**src/rtl/vend_controller.sv**
```systemverilog
// Vending machine controller: coin crediting, purchase checks, timed vend strobe
// and change return in 25-cent pulses. All outputs come straight from registers.
module vend_controller #(
  parameter int VEND_CYCLES = 4,
  parameter int COIN_PULSE  = 2,
  parameter int TIMEOUT     = 1000
) (
  input  logic        clk,
  input  logic        rst_n,
  input  logic        coin25,
  input  logic        coin100,
  input  logic [3:0]  select,
  input  logic        buy,
  input  logic        refund,
  input  logic [3:0]  stock_empty,
  output logic [11:0] credit,
  output logic [3:0]  vend,
  output logic [3:0]  stock_dec,
  output logic        change25,
  output logic        busy,
  output logic        err
);

  localparam int VW = $clog2(VEND_CYCLES + 1);
  localparam int PW = $clog2(2 * COIN_PULSE + 1);
  localparam int TW = $clog2(TIMEOUT + 1);

  localparam logic [VW-1:0] VEND_LAST       = VW'(VEND_CYCLES - 1);
  localparam logic [PW-1:0] PULSE_HIGH_LAST = PW'(COIN_PULSE - 1);
  localparam logic [PW-1:0] PULSE_END       = PW'(2 * COIN_PULSE - 1);
  localparam logic [TW-1:0] TIMEOUT_LAST    = TW'(TIMEOUT - 1);
  localparam logic [12:0]   CREDIT_MAX      = 13'd4000;
  localparam logic [11:0]   COIN_STEP       = 12'd25;

  typedef enum logic [1:0] {
    S_IDLE,
    S_CREDIT,
    S_VEND,
    S_CHANGE
  } state_e;

  state_e          state_q;
  logic [11:0]     credit_q;
  logic [3:0]      vend_q;
  logic [3:0]      stockDec_q;
  logic            change25_q;
  logic            busy_q;
  logic            err_q;
  logic            coin25_q;
  logic            coin100_q;
  logic            buy_q;
  logic            refund_q;
  logic [VW-1:0]   vendCnt_q;
  logic [PW-1:0]   phaseCnt_q;
  logic [TW-1:0]   timeoutCnt_q;

  logic            coin25Edge;
  logic            coin100Edge;
  logic            buyEdge;
  logic            refundEdge;
  logic [12:0]     coinAdd;
  logic [12:0]     coinSum;
  logic            coinOver;
  logic            coinTake;
  logic [11:0]     credit_d;
  logic [11:0]     price;
  logic            selOneHot;
  logic            buyOk;

  // Purchases are judged against the credit including coins landing this cycle.
  always_comb begin
    coin25Edge  = coin25 & ~coin25_q;
    coin100Edge = coin100 & ~coin100_q;
    buyEdge     = buy & ~buy_q;
    refundEdge  = refund & ~refund_q;

    coinAdd = 13'd0;
    if (coin25Edge)  coinAdd = coinAdd + 13'd25;
    if (coin100Edge) coinAdd = coinAdd + 13'd100;
    coinSum  = {1'b0, credit_q} + coinAdd;
    coinOver = (coinAdd != 13'd0) && (coinSum > CREDIT_MAX);
    coinTake = (coinAdd != 13'd0) && !coinOver;
    credit_d = coinTake ? coinSum[11:0] : credit_q;

    price     = 12'd0;
    selOneHot = 1'b1;
    case (select)
      4'b0001: price = 12'd25;
      4'b0010: price = 12'd75;
      4'b0100: price = 12'd150;
      4'b1000: price = 12'd200;
      default: selOneHot = 1'b0;
    endcase
    buyOk = selOneHot && (credit_d >= price) && ((stock_empty & select) == 4'b0000);
  end

  always_ff @(posedge clk) begin
    if (!rst_n) begin
      state_q      <= S_IDLE;
      credit_q     <= '0;
      vend_q       <= '0;
      stockDec_q   <= '0;
      change25_q   <= 1'b0;
      busy_q       <= 1'b0;
      err_q        <= 1'b0;
      coin25_q     <= 1'b1;
      coin100_q    <= 1'b1;
      buy_q        <= 1'b1;
      refund_q     <= 1'b1;
      vendCnt_q    <= '0;
      phaseCnt_q   <= '0;
      timeoutCnt_q <= '0;
    end else begin
      coin25_q   <= coin25;
      coin100_q  <= coin100;
      buy_q      <= buy;
      refund_q   <= refund;
      err_q      <= 1'b0;
      stockDec_q <= '0;

      case (state_q)
        S_IDLE, S_CREDIT: begin
          credit_q <= credit_d;
          if (coinOver || (buyEdge && !buyOk)) err_q <= 1'b1;
          if (coinTake) timeoutCnt_q <= '0;
          else if (state_q == S_CREDIT) timeoutCnt_q <= timeoutCnt_q + 1'b1;

          if (buyEdge && buyOk) begin
            credit_q     <= credit_d - price;
            vend_q       <= select;
            stockDec_q   <= select;
            vendCnt_q    <= '0;
            busy_q       <= 1'b1;
            timeoutCnt_q <= '0;
            state_q      <= S_VEND;
          end else if ((state_q == S_CREDIT) &&
                       (refundEdge || (!coinTake && timeoutCnt_q == TIMEOUT_LAST))) begin
            credit_q   <= credit_d - COIN_STEP;
            change25_q <= 1'b1;
            phaseCnt_q <= '0;
            busy_q     <= 1'b1;
            state_q    <= S_CHANGE;
          end else if ((state_q == S_IDLE) && (credit_q != 12'd0)) begin
            timeoutCnt_q <= '0;
            state_q      <= S_CREDIT;
          end
        end

        S_VEND: begin
          if (vendCnt_q == VEND_LAST) begin
            vend_q <= '0;
            if (credit_q != 12'd0) begin
              credit_q   <= credit_q - COIN_STEP;
              change25_q <= 1'b1;
              phaseCnt_q <= '0;
              state_q    <= S_CHANGE;
            end else begin
              busy_q  <= 1'b0;
              state_q <= S_IDLE;
            end
          end else begin
            vendCnt_q <= vendCnt_q + 1'b1;
          end
        end

        // Each pulse is COIN_PULSE high then COIN_PULSE low; credit drops as it rises.
        S_CHANGE: begin
          if (phaseCnt_q == PULSE_END) begin
            if (credit_q == 12'd0) begin
              busy_q  <= 1'b0;
              state_q <= S_IDLE;
            end else begin
              credit_q   <= credit_q - COIN_STEP;
              change25_q <= 1'b1;
              phaseCnt_q <= '0;
            end
          end else begin
            phaseCnt_q <= phaseCnt_q + 1'b1;
            if (phaseCnt_q == PULSE_HIGH_LAST) change25_q <= 1'b0;
          end
        end

        default: state_q <= S_IDLE;
      endcase
    end
  end

  assign credit    = credit_q;
  assign vend      = vend_q;
  assign stock_dec = stockDec_q;
  assign change25  = change25_q;
  assign busy      = busy_q;
  assign err       = err_q;

endmodule

```
**config.mk**
```make
export PLATFORM = asap7
export DESIGN_NAME = vend_controller
export DESIGN_NICKNAME = d
export VERILOG_FILES = /design/src/rtl/vend_controller.sv
export SDC_FILE = /design/constraint.sdc
export NUM_CORES = 1
export LEC_CHECK = 0
export BUFFER_PORTS_ARGS = -buffer_cell BUFx2_ASAP7_75t_R
export CAP_MARGIN = 20
export CELL_PAD_IN_SITES_DETAIL_PLACEMENT = 1
export CELL_PAD_IN_SITES_GLOBAL_PLACEMENT = 2
export CORE_MARGIN = 1
export CORE_UTILIZATION = 35
export CORNER = TC
export CTS_BUF_LIST = BUFx4_ASAP7_75t_R BUFx8_ASAP7_75t_R
export DETAILED_ROUTE_END_ITERATION = 6
export PLACE_DENSITY = 0.79
export SKIP_CTS_REPAIR_TIMING = 1
export SYNTH_ARGS = -nofsm -noshare
export SYNTH_HDL_FRONTEND = slang
export SYNTH_SLANG_ARGS = --single-unit
```
**constraint.sdc**
```tcl
# times in ps, capacitances in fF
create_clock -name clk -period 950 [get_ports clk]
set_clock_uncertainty 5 [all_clocks]
set_input_delay 47.5 -clock clk [delete_from_list [all_inputs] [get_ports clk]]
set_output_delay 47.5 -clock clk [all_outputs]
set_load 2 [all_outputs]
```
==> results.py, run 1 <==
metrics = {
    "pwr": {
        "peakVddDrop_uv": 1390,
        "fin_total_pwr_mw": 0.3994,
        "leakagePower_nw": 60.32,
        "power_density_nw_per_um2": 5931,
    },
    "final_layout": {
        "area_growth_pct": 5.747,
        "multi_input_area_um2": 45.52,
        "nets": 568,
        "drive_above_1_share_pct": 37.68,
        "seqCellArea_um2": 13.12,
        "n_fill_cell": 1101,
        "n_antenna_cell": 0,
    },
    "clocking": {
        "root_buffer": "BUFx4",
        "cts_tree": "done",
        "clk_pin_slew_worst_paths_ps": 27,
        "numCtsBuffers": 5,
        "clock-sinks": 45,
        "clock_path_buffers": 2,
        "clkLatencyLatePin_ps": 62,
        "htreeDepth": 2,
    },
    "worst_hold_path": {
        "hold_class": "in2reg",
        "min_from": "refund",
        "min_to": "refund_q",
        "min_delay_path_depth": 2,
    },
    "detailed_routing": {
        "ant_nets": 0,
        "vias": 4936,
        "drt_first_pass_iters": 4,
        "drc": 0,
        "via_per_inst": 7.594,
        "wire_per_inst_um": 2.406,
        "first_iter_violations": 85,
        "routed_wl_um": 1564,
    },
    "timing": {
        "period_minus_slack_ps": 845.4,
        "setup_tns_ps": 0,
        "post-route-period-util_pct": 88.99,
        "fmax_mhz": 1183,
        "finalHoldViolCount": 0,
        "worst_pin_slew_ps": 142.3,
        "rsz0062_at_grt": "false",
        "setup_viol": 0,
        "slew_viol_final": 0,
        "slew_headroom_pct": 55.54,
    },
    "floorplanning": {
        "design.core.area_um2": 177.9,
        "row_count": 49,
        "ios": 37,
        "dieArea_um2": 239.9,
        "die_w_um": 15.49,
        "die_h_um": 15.49,
        "start_util_pct": 35.80,
    },
    "yosys": {
        "syn_inst": 537,
        "synth_area_um2": 63.69,
        "yosysSeqAreaShare_pct": 20.60,
        "ys_async_sr_fraction_pct": 0,
        "synthTopCellsByCount": "INVx1 (46), DFFHQNx1 (45), AO21x1 (38)",
        "synth_cell_types": 43,
        "yosys-top-cells-area": "DFFHQNx1 (21%), XNOR2x2 (7.3%), OA21x2 (5.6%)",
        "ys_warn_count": 1,
        "synth_top_area_share_pct": 20.60,
        "yosysTopAreaCell": "DFFHQNx1",
        "syn_area_per_cell_um2": 0.1186,
        "syn-num-nets": 554,
        "yosysMostFrequentCell": "INVx1",
        "yosys_register_bits": 45,
        "synthFlopType": "DFFHQNx1",
    },
    "grt": {
        "grtUsagem3_pct": 16.81,
        "grt_pass1_vias": 4662,
        "grt_util_m2_pct": 17.76,
        "grt_max_degree": 36,
        "grt_use_m4_pct": 1.883,
        "track_usage_pct": 7.855,
        "busiest_layer": "M2",
        "grt_pass1_wl_um": 2443,
        "grt_overflow": 0,
    },
    "critical_path": {
        "worstPathRequired_ps": 994,
        "regToRegSetupSlack_ps": 105,
        "crit_arrival_ps": 890,
        "reg2reg_from": "credit[0]",
        "path_max_fanout": 11,
        "ff2ff_path_depth": 23,
        "worstSetupEndpointType": "flop",
        "cp-start-kind": "flop",
        "crit_type": "reg2reg",
        "r2r-end": "timeoutCnt_q[3]",
    },
    "outcome": {
        "status": "finished, final reports clean",
    },
    "place": {
        "dp_hpwl_um": 1191,
        "io_buffers": 36,
        "gp_congestion": 0.5488,
    },
    "flow_run": {
        "maxCapViolations": 0,
    },
}
-- registers in the layout (all words and copies together) (netlist names) --
register,flops
state_q,2
busy,1
refund_q,1
err,1
timeoutCnt_q,10
credit,12
vendCnt_q,3
stock_dec,4
buy_q,1
coin100_q,1
coin25_q,1
phaseCnt_q,3
vend,4
change25,1
-- power by group --
| group | total (mW) | switching, mW | internal (mW) |
|---|---|---|---|
| Sequential | 0.0969 | 0.0229 | 0.0740 |
| Clock | 0.0332 | 0.0220 | 0.0112 |
| Combinational | 0.269 | 0.140 | 0.130 |
| Total | 0.399 | 0.184 | 0.215 |
-- through the flow --
stage                     cell area [um^2]  utilization (%)  setup WS (ps)  std cells  hold slack [ps]
after floorplan                      63.69                -          179.5        537            51.59
after global placement               66.57            37.42          114.8        642            55.13
after detailed placement             66.57            37.42          101.8        642            54.90
after CTS                            67.35            37.86          107.9        650            3.108
after global routing                 67.35            37.86          73.04        650            1.458
final                                67.35            37.86          104.6        650            4.977
-- worst max path at each step --
stage | from | end | slack [ps] | depth (start not counted)
finish | credit[0] | timeoutCnt_q[3] | 105 | 23
global route | coin25_q | timeoutCnt_q[0] | 73 | 23
CTS | credit[0] | timeoutCnt_q[1] | 108 | 23
detailed placement | coin25 | timeoutCnt_q[1] | 102 | 24
global placement | coin25 | timeoutCnt_q[3] | 115 | 24
floorplan | credit[0] | timeoutCnt_q[3] | 179 | 26
-- worst max-delay path, stage by stage, from the launching register on --
cell and delay [ps]:
DFFHQNx1 75, OR2x2 40, OR2x2 28, FAx1 37
INVx1 21, OA21x2 29, AO221x1 39, NAND3x1 30
AND5x1 52, OA21x2 44, OR3x1 32, XNOR2x2 44
INVx1 17, NAND2x1 14, FAx1 22, INVx1 20
OA21x2 22, AOI221x1 20, AO21x2 30, OA31x2 31
AO21x1 52, AND3x1 67, AO21x1 30, AND3x1 24
-- cells by family after synthesis --
group | share of synthesized area (%)
xor+xnor | 9.089
fa+ha+maj | 1.786
compound gates | 30.75
flops | 20.60
buf+inv | 7.921
simple gates | 29.85
-- area by class of cell --
cell class / count / area share, %
timing repair buffer: 39 / 4.287
multi-input combinational: 411 / 67.59
inverter: 49 / 3.247
sequential: 45 / 19.48
clock inverter: 3 / 0.3897
clock buffer: 5 / 0.7577
tap: 98 / 4.243
-- per-layer routing --
| layer | share of wire (%) | up-vias | wire length, um |
|---|---|---|---|
| M1 | - | 1924 | - |
| M2 | 41 | 2796 | 639 |
| M3 | 51 | 199 | 797 |
| M4 | 6.6 | 17 | 103 |
| M5 | 1.5 | 0 | 23 |
| M6 | 0 | 0 | 0 |
| M7 | 0 | - | 0 |
-- cells in the final DEF, fill, tap and decap left out, types with 6 or more instances in the layout --
cell type | Yosys | final
OR3x1 | 31 | 31
NOR2x1 | 22 | 22
OA21x2 | 35 | 35
XNOR2x2 | 29 | 29
AND4x1 | 7 | 7
OAI21x1 | 21 | 21
OR4x1 | 7 | 7
OR2x2 | 27 | 27
AND5x1 | 6 | 6
BUFx2 | 24 | 36
DFFHQNx1 | 45 | 45
NAND3x1 | 6 | 6
AO32x1 | 9 | 9
OA211x2 | 15 | 15
AND3x1 | 32 | 32
AOI21x1 | 11 | 11
AO21x1 | 38 | 38
INVx1 | 46 | 46
NAND2x1 | 31 | 31
XOR2x2 | 6 | 6
AND2x2 | 26 | 26
(Power assumes the default switching activity.)
==> run 2, diff against run 1 <==
--- a/config.mk
+++ b/config.mk
@@ -10,11 +10,11 @@
 export CELL_PAD_IN_SITES_DETAIL_PLACEMENT = 1
 export CELL_PAD_IN_SITES_GLOBAL_PLACEMENT = 2
 export CORE_MARGIN = 1
-export CORE_UTILIZATION = 35
+export CORE_UTILIZATION = 40
 export CORNER = TC
 export CTS_BUF_LIST = BUFx4_ASAP7_75t_R BUFx8_ASAP7_75t_R
 export DETAILED_ROUTE_END_ITERATION = 6
-export PLACE_DENSITY = 0.79
+export PLACE_DENSITY = 0.87
 export SKIP_CTS_REPAIR_TIMING = 1
 export SYNTH_ARGS = -nofsm -noshare
 export SYNTH_HDL_FRONTEND = slang
==> run 2 against run 1 <==
Compared with the run above: design area shrank 0.11%; die area decreased by 11%; final cell count is 0.77% lower.
==> results.py, run 2 (synthesis gave the netlist of run 1 again) <==
metrics = {
    "detailed_routing": {
        "wire_per_inst_um": 2.372,
        "vias": 4897,
        "wl_m3_um": 800,
        "drc": 0,
        "wl_m2_um": 625,
        "via_per_inst": 7.592,
        "drt_first_pass_iters": 4,
        "dr_wl_m4_um": 89,
        "ant_nets": 0,
        "first_iter_violations": 102,
        "routed_wl_um": 1530,
    },
    "critical_path": {
        "path_max_fanout": 11,
        "crit_type": "reg2reg",
        "cp-start-kind": "flop",
        "crit_arrival_ps": 908,
        "worstPathRequired_ps": 1003,
        "worstSetupEndpointType": "flop",
    },
    "final_layout": {
        "n_fill_cell": 1038,
        "area_growth_pct": 5.633,
        "layout_commonest_cell": "INVx1",
        "n_antenna_cell": 0,
        "instances_no_fill": 645,
        "fin_util_pct": 43.05,
        "most-common-layout-cells": "INVx1 (46), DFFHQNx1 (45), AO21x1 (38)",
        "nets": 569,
        "largest_reg_flops": 12,
        "drive_above_1_share_pct": 37.79,
    },
    "pwr": {
        "fin_total_pwr_mw": 0.4007,
        "leakagePower_nw": 60.51,
        "peakVddDrop_uv": 1389,
        "power_density_nw_per_um2": 5956,
    },
    "floorplanning": {
        "design.core.area_um2": 156.3,
        "dieArea_um2": 213.7,
        "start_util_pct": 40.75,
        "ios": 37,
        "die_w_um": 14.62,
        "die_h_um": 14.62,
        "row_count": 46,
    },
    "clocking": {
        "clock-sinks": 45,
        "root_buffer": "BUFx4",
        "clk_pin_slew_worst_paths_ps": 28,
        "cts_tree": "done",
        "clkLatencyLatePin_ps": 61,
        "htreeDepth": 2,
        "numCtsBuffers": 5,
        "clock_path_buffers": 2,
    },
    "timing": {
        "worst_pin_slew_ps": 136.0,
        "period_minus_slack_ps": 855.3,
        "post-route-period-util_pct": 90.04,
        "finalHoldViolCount": 0,
        "setup_viol": 0,
        "setup_tns_ps": 0,
        "slew_headroom_pct": 57.49,
        "slew_viol_final": 0,
        "fmax_mhz": 1169,
        "rsz0062_at_grt": "false",
    },
    "grt": {
        "grt_pass1_vias": 4707,
        "track_usage_pct": 8.890,
        "grt_max_degree": 36,
        "grt_overflow": 0,
        "grt_pass1_wl_um": 2428,
    },
    "outcome": {
        "status": "finished, final reports clean",
    },
    "place": {
        "io_buffers": 36,
        "post-place-cells": 637,
        "gp_congestion": 0.5771,
        "dp_hpwl_um": 1178,
    },
    "flow_run": {
        "maxCapViolations": 0,
    },
    "worst_hold_path": {
        "hold_class": "in2reg",
    },
}
==> run 2: metal layers <==
layer  vias to the layer above  part of all wire, %  GRT usage (%)
M4                          20                  5.8          2.084
M1                        1927                    -              -
M6                           0                    0              0
M3                         189                   52          19.55
M7                           -                    0              0
M2                        2761                   41          19.78
M5                           0                 0.98          1.144
==> run 2: area by class of cell <==
| cell class | instances | area (um^2) | area share [%] |
|---|---|---|---|
| clock inverter | 2 | 0.1750 | 0.2601 |
| multi-input combinational | 411 | 45.52 | 67.66 |
| tap | 92 | 2.683 | 3.988 |
| inverter | 49 | 2.187 | 3.251 |
| sequential | 45 | 13.12 | 19.51 |
| timing repair buffer | 40 | 2.974 | 4.421 |
| clock buffer | 6 | 0.6124 | 0.9103 |
==> run 2: worst max-delay path, cell delays in order, from the launching register on <==
cell      delay (ps)
DFFHQNx1          59
NAND2x1           55
OR2x2             39
FAx1             106
AO21x1            47
OA21x2            33
OA21x2            42
OR3x1             42
XNOR2x2           39
INVx1             16
NAND2x1           20
FAx1              20
INVx1             20
OA21x2            25
AOI221x1          20
AO21x2            33
OA31x2            27
AO21x1            56
BUFx3             45
AND2x2            26
OR3x1             37
AO32x1            35
==> run 2: path summary, 6_finish.rpt <==
path | start | to | slack, ps | cells past startpoint
setup / recovery | coin25_q | vend[0] | 95 | 21
hold / removal | refund | refund_q | 4 | 2
setup reg to reg | coin25_q | vend[0] | 95 | 21
hold reg to reg | change25 | change25 | 53 | 1
==> run 2: report_power, final <==
| part | internal (mW) | switching (mW) |
|---|---|---|
| Clock | 0.0126 | 0.0213 |
| Sequential | 0.0740 | 0.0217 |
| Combinational | 0.130 | 0.141 |
==> run 2: per-stage QoR <==
stage | setup slack [ps] | cell area [um^2] | hold slack [ps]
after floorplan | 179.5 | 63.69 | 51.59
after global placement | 108.1 | 66.48 | 54.29
after detailed placement | 92.29 | 66.48 | 53.80
after CTS | 100.9 | 67.27 | 3.002
after global routing | 64.27 | 67.27 | 1.148
final | 94.66 | 67.27 | 4.106
==> run 3, diff against run 2 <==
--- a/config.mk
+++ b/config.mk
@@ -12,10 +12,11 @@
 export CORE_MARGIN = 1
 export CORE_UTILIZATION = 40
 export CORNER = TC
-export CTS_BUF_LIST = BUFx4_ASAP7_75t_R BUFx8_ASAP7_75t_R
+export CTS_BUF_LIST = BUFx8_ASAP7_75t_R
 export DETAILED_ROUTE_END_ITERATION = 6
 export PLACE_DENSITY = 0.87
 export SKIP_CTS_REPAIR_TIMING = 1
+export SLEW_MARGIN = 20
 export SYNTH_ARGS = -nofsm -noshare
 export SYNTH_HDL_FRONTEND = slang
 export SYNTH_SLANG_ARGS = --single-unit
==> run 3 against run 2 <==
Compared with the run above: non-clock buffer count unchanged; combinational power barely moved; largest power group unchanged; critical path type unchanged; register-to-register slack better by 3 ps; worst setup slack improved by 2.9 ps; clock power is 22% higher; utilization rose by 0.20 points; via count grew 1.1%; global-route usage grew 0.066 points; critical path depth unchanged.
==> results.py, run 3 (synthesis gave the netlist of run 1 again) <==
metrics = {
    "final_layout": {
        "n_antenna_cell": 0,
        "largest_reg_flops": 12,
        "n_fill_cell": 1037,
        "area_growth_pct": 6.113,
        "drive_above_1_share_pct": 37.61,
        "fin_util_pct": 43.25,
        "instances_no_fill": 645,
        "most-common-layout-cells": "INVx1 (47), DFFHQNx1 (45), AO21x1 (38)",
        "nets": 569,
        "layout_commonest_cell": "INVx1",
        "post-route-cell-area_um2": 67.58,
    },
    "timing": {
        "worst_pin_slew_ps": 137.0,
        "setup_tns_ps": 0,
        "setup_viol": 0,
        "period_minus_slack_ps": 852.4,
        "fmax_mhz": 1173,
        "rsz0062_at_grt": "false",
        "timing.hold.ws_ps": 16.48,
        "fin_ws_ps": 97.57,
        "slew_headroom_pct": 57.18,
        "post-route-period-util_pct": 89.73,
        "slew_viol_final": 0,
        "finalHoldViolCount": 0,
    },
    "clocking": {
        "htreeDepth": 2,
        "cts_tree": "done",
        "clk_pin_slew_worst_paths_ps": 18,
        "clock-sinks": 45,
        "clock_path_buffers": 2,
        "numCtsBuffers": 5,
        "root_buffer": "BUFx8",
        "clkLatencyLatePin_ps": 51,
    },
    "critical_path": {
        "worstSetupEndpointType": "flop",
        "crit_arrival_ps": 894,
        "slowest_delay_ps": 105,
        "cp-start-kind": "flop",
        "reg2reg_from": "coin25_q",
        "crit_path_top_delay_cell": "FAx1",
        "path_delay_family": "compound AO/OA/AOI/OAI gates",
        "ff2ff_path_depth": 21,
        "critPathBufInv": 3,
        "path_depth": 21,
        "path_max_fanout": 11,
        "crit_type": "reg2reg",
        "cpMostUsedCell": "OA21x2",
        "worstPathRequired_ps": 992,
        "crit_chain": "NAND2x1 > OR2x2 > FAx1 > AO21x1 > OA21x2 > OA21x2 > OR3x1 > XNOR2x2 > INVx1 > NAND2x1 > FAx1 > INVx1 > OA21x2 > AOI221x1 > AO21x2 > OA31x2 > AO21x1 > BUFx3 > AND2x2 > OR3x1 > AO32x1",
        "crit_start": "coin25_q",
    },
    "grt": {
        "track_usage_pct": 8.955,
        "grt_max_degree": 36,
        "grt_pass1_wl_um": 2438,
        "grt_pass1_vias": 4725,
        "grt_overflow": 0,
    },
    "worst_hold_path": {
        "min_from": "refund",
        "hold_class": "in2reg",
        "min_delay_path_depth": 2,
    },
    "detailed_routing": {
        "ant_nets": 0,
        "vias": 4953,
        "wire_per_inst_um": 2.388,
        "first_iter_violations": 81,
        "routed_wl_um": 1540,
        "drt_first_pass_iters": 4,
        "via_per_inst": 7.679,
        "drc": 0,
    },
    "place": {
        "post-place-cells": 637,
        "gp_congestion": 0.5771,
        "io_buffers": 36,
        "dp_hpwl_um": 1178,
        "dp_slack_ps": 92.29,
        "postPlaceCellArea_um2": 66.48,
    },
    "pwr": {
        "fin_total_pwr_mw": 0.4085,
        "peakVddDrop_uv": 1431,
        "power_density_nw_per_um2": 6044,
        "leakagePower_nw": 61.01,
    },
    "floorplanning": {
        "dieArea_um2": 213.7,
        "die_h_um": 14.62,
        "die_w_um": 14.62,
        "row_count": 46,
        "ios": 37,
        "design.core.area_um2": 156.3,
        "start_util_pct": 40.75,
    },
    "outcome": {
        "status": "finished, final reports clean",
    },
    "flow_run": {
        "maxCapViolations": 0,
    },
}
[run 3: changes by cell type in the layout (fill, tap and decap cells not counted)]
cell | previous run | this run
INVx1 | 46 | 47
BUFx4 | 6 | 0
BUFx8 | 0 | 5
[run 3: path summary, 6_finish.rpt]
path,end,slack (ps)
setup / recovery,vend[0],98
hold / removal,refund_q,16
setup reg to reg,vend[0],98
hold reg to reg,change25,53
[run 3: power by group]
group	internal (mW)	switching [mW]	total, mW
combinational	0.130	0.141	0.271
sequential	0.0744	0.0217	0.0960
clock	0.0193	0.0219	0.0413
[run 3: area by class of cell]
cell class                 instances  area [um^2]  share of cell area [%]
clock inverter                     3       0.2187                  0.3236
sequential                        45        13.12                   19.42
multi-input combinational        411        45.52                   67.36
timing repair buffer              40        2.974                   4.401
inverter                          49        2.187                   3.236
clock buffer                       5       0.8748                   1.294
tap                               92        2.683                   3.970
[run 3: worst register-to-register path: stages, from the launching register on]
cell and delay, ps:
DFFHQNx1 56, NAND2x1 55, OR2x2 40, FAx1 105, AO21x1 47, OA21x2 33, OA21x2 43, OR3x1 45
XNOR2x2 39, INVx1 16, NAND2x1 20, FAx1 20, INVx1 20, OA21x2 25, AOI221x1 20, AO21x2 33
OA31x2 27, AO21x1 56, BUFx3 47, AND2x2 27, OR3x1 37, AO32x1 35
[run 3: metal layers]
layer	share of wire, %	wire, um	track usage (%)
M7	0	0	0
M6	0	0	0
M5	1.0	16	1.261
M4	5.9	91	2.140
M3	52	806	19.81
M2	41	625	19.66
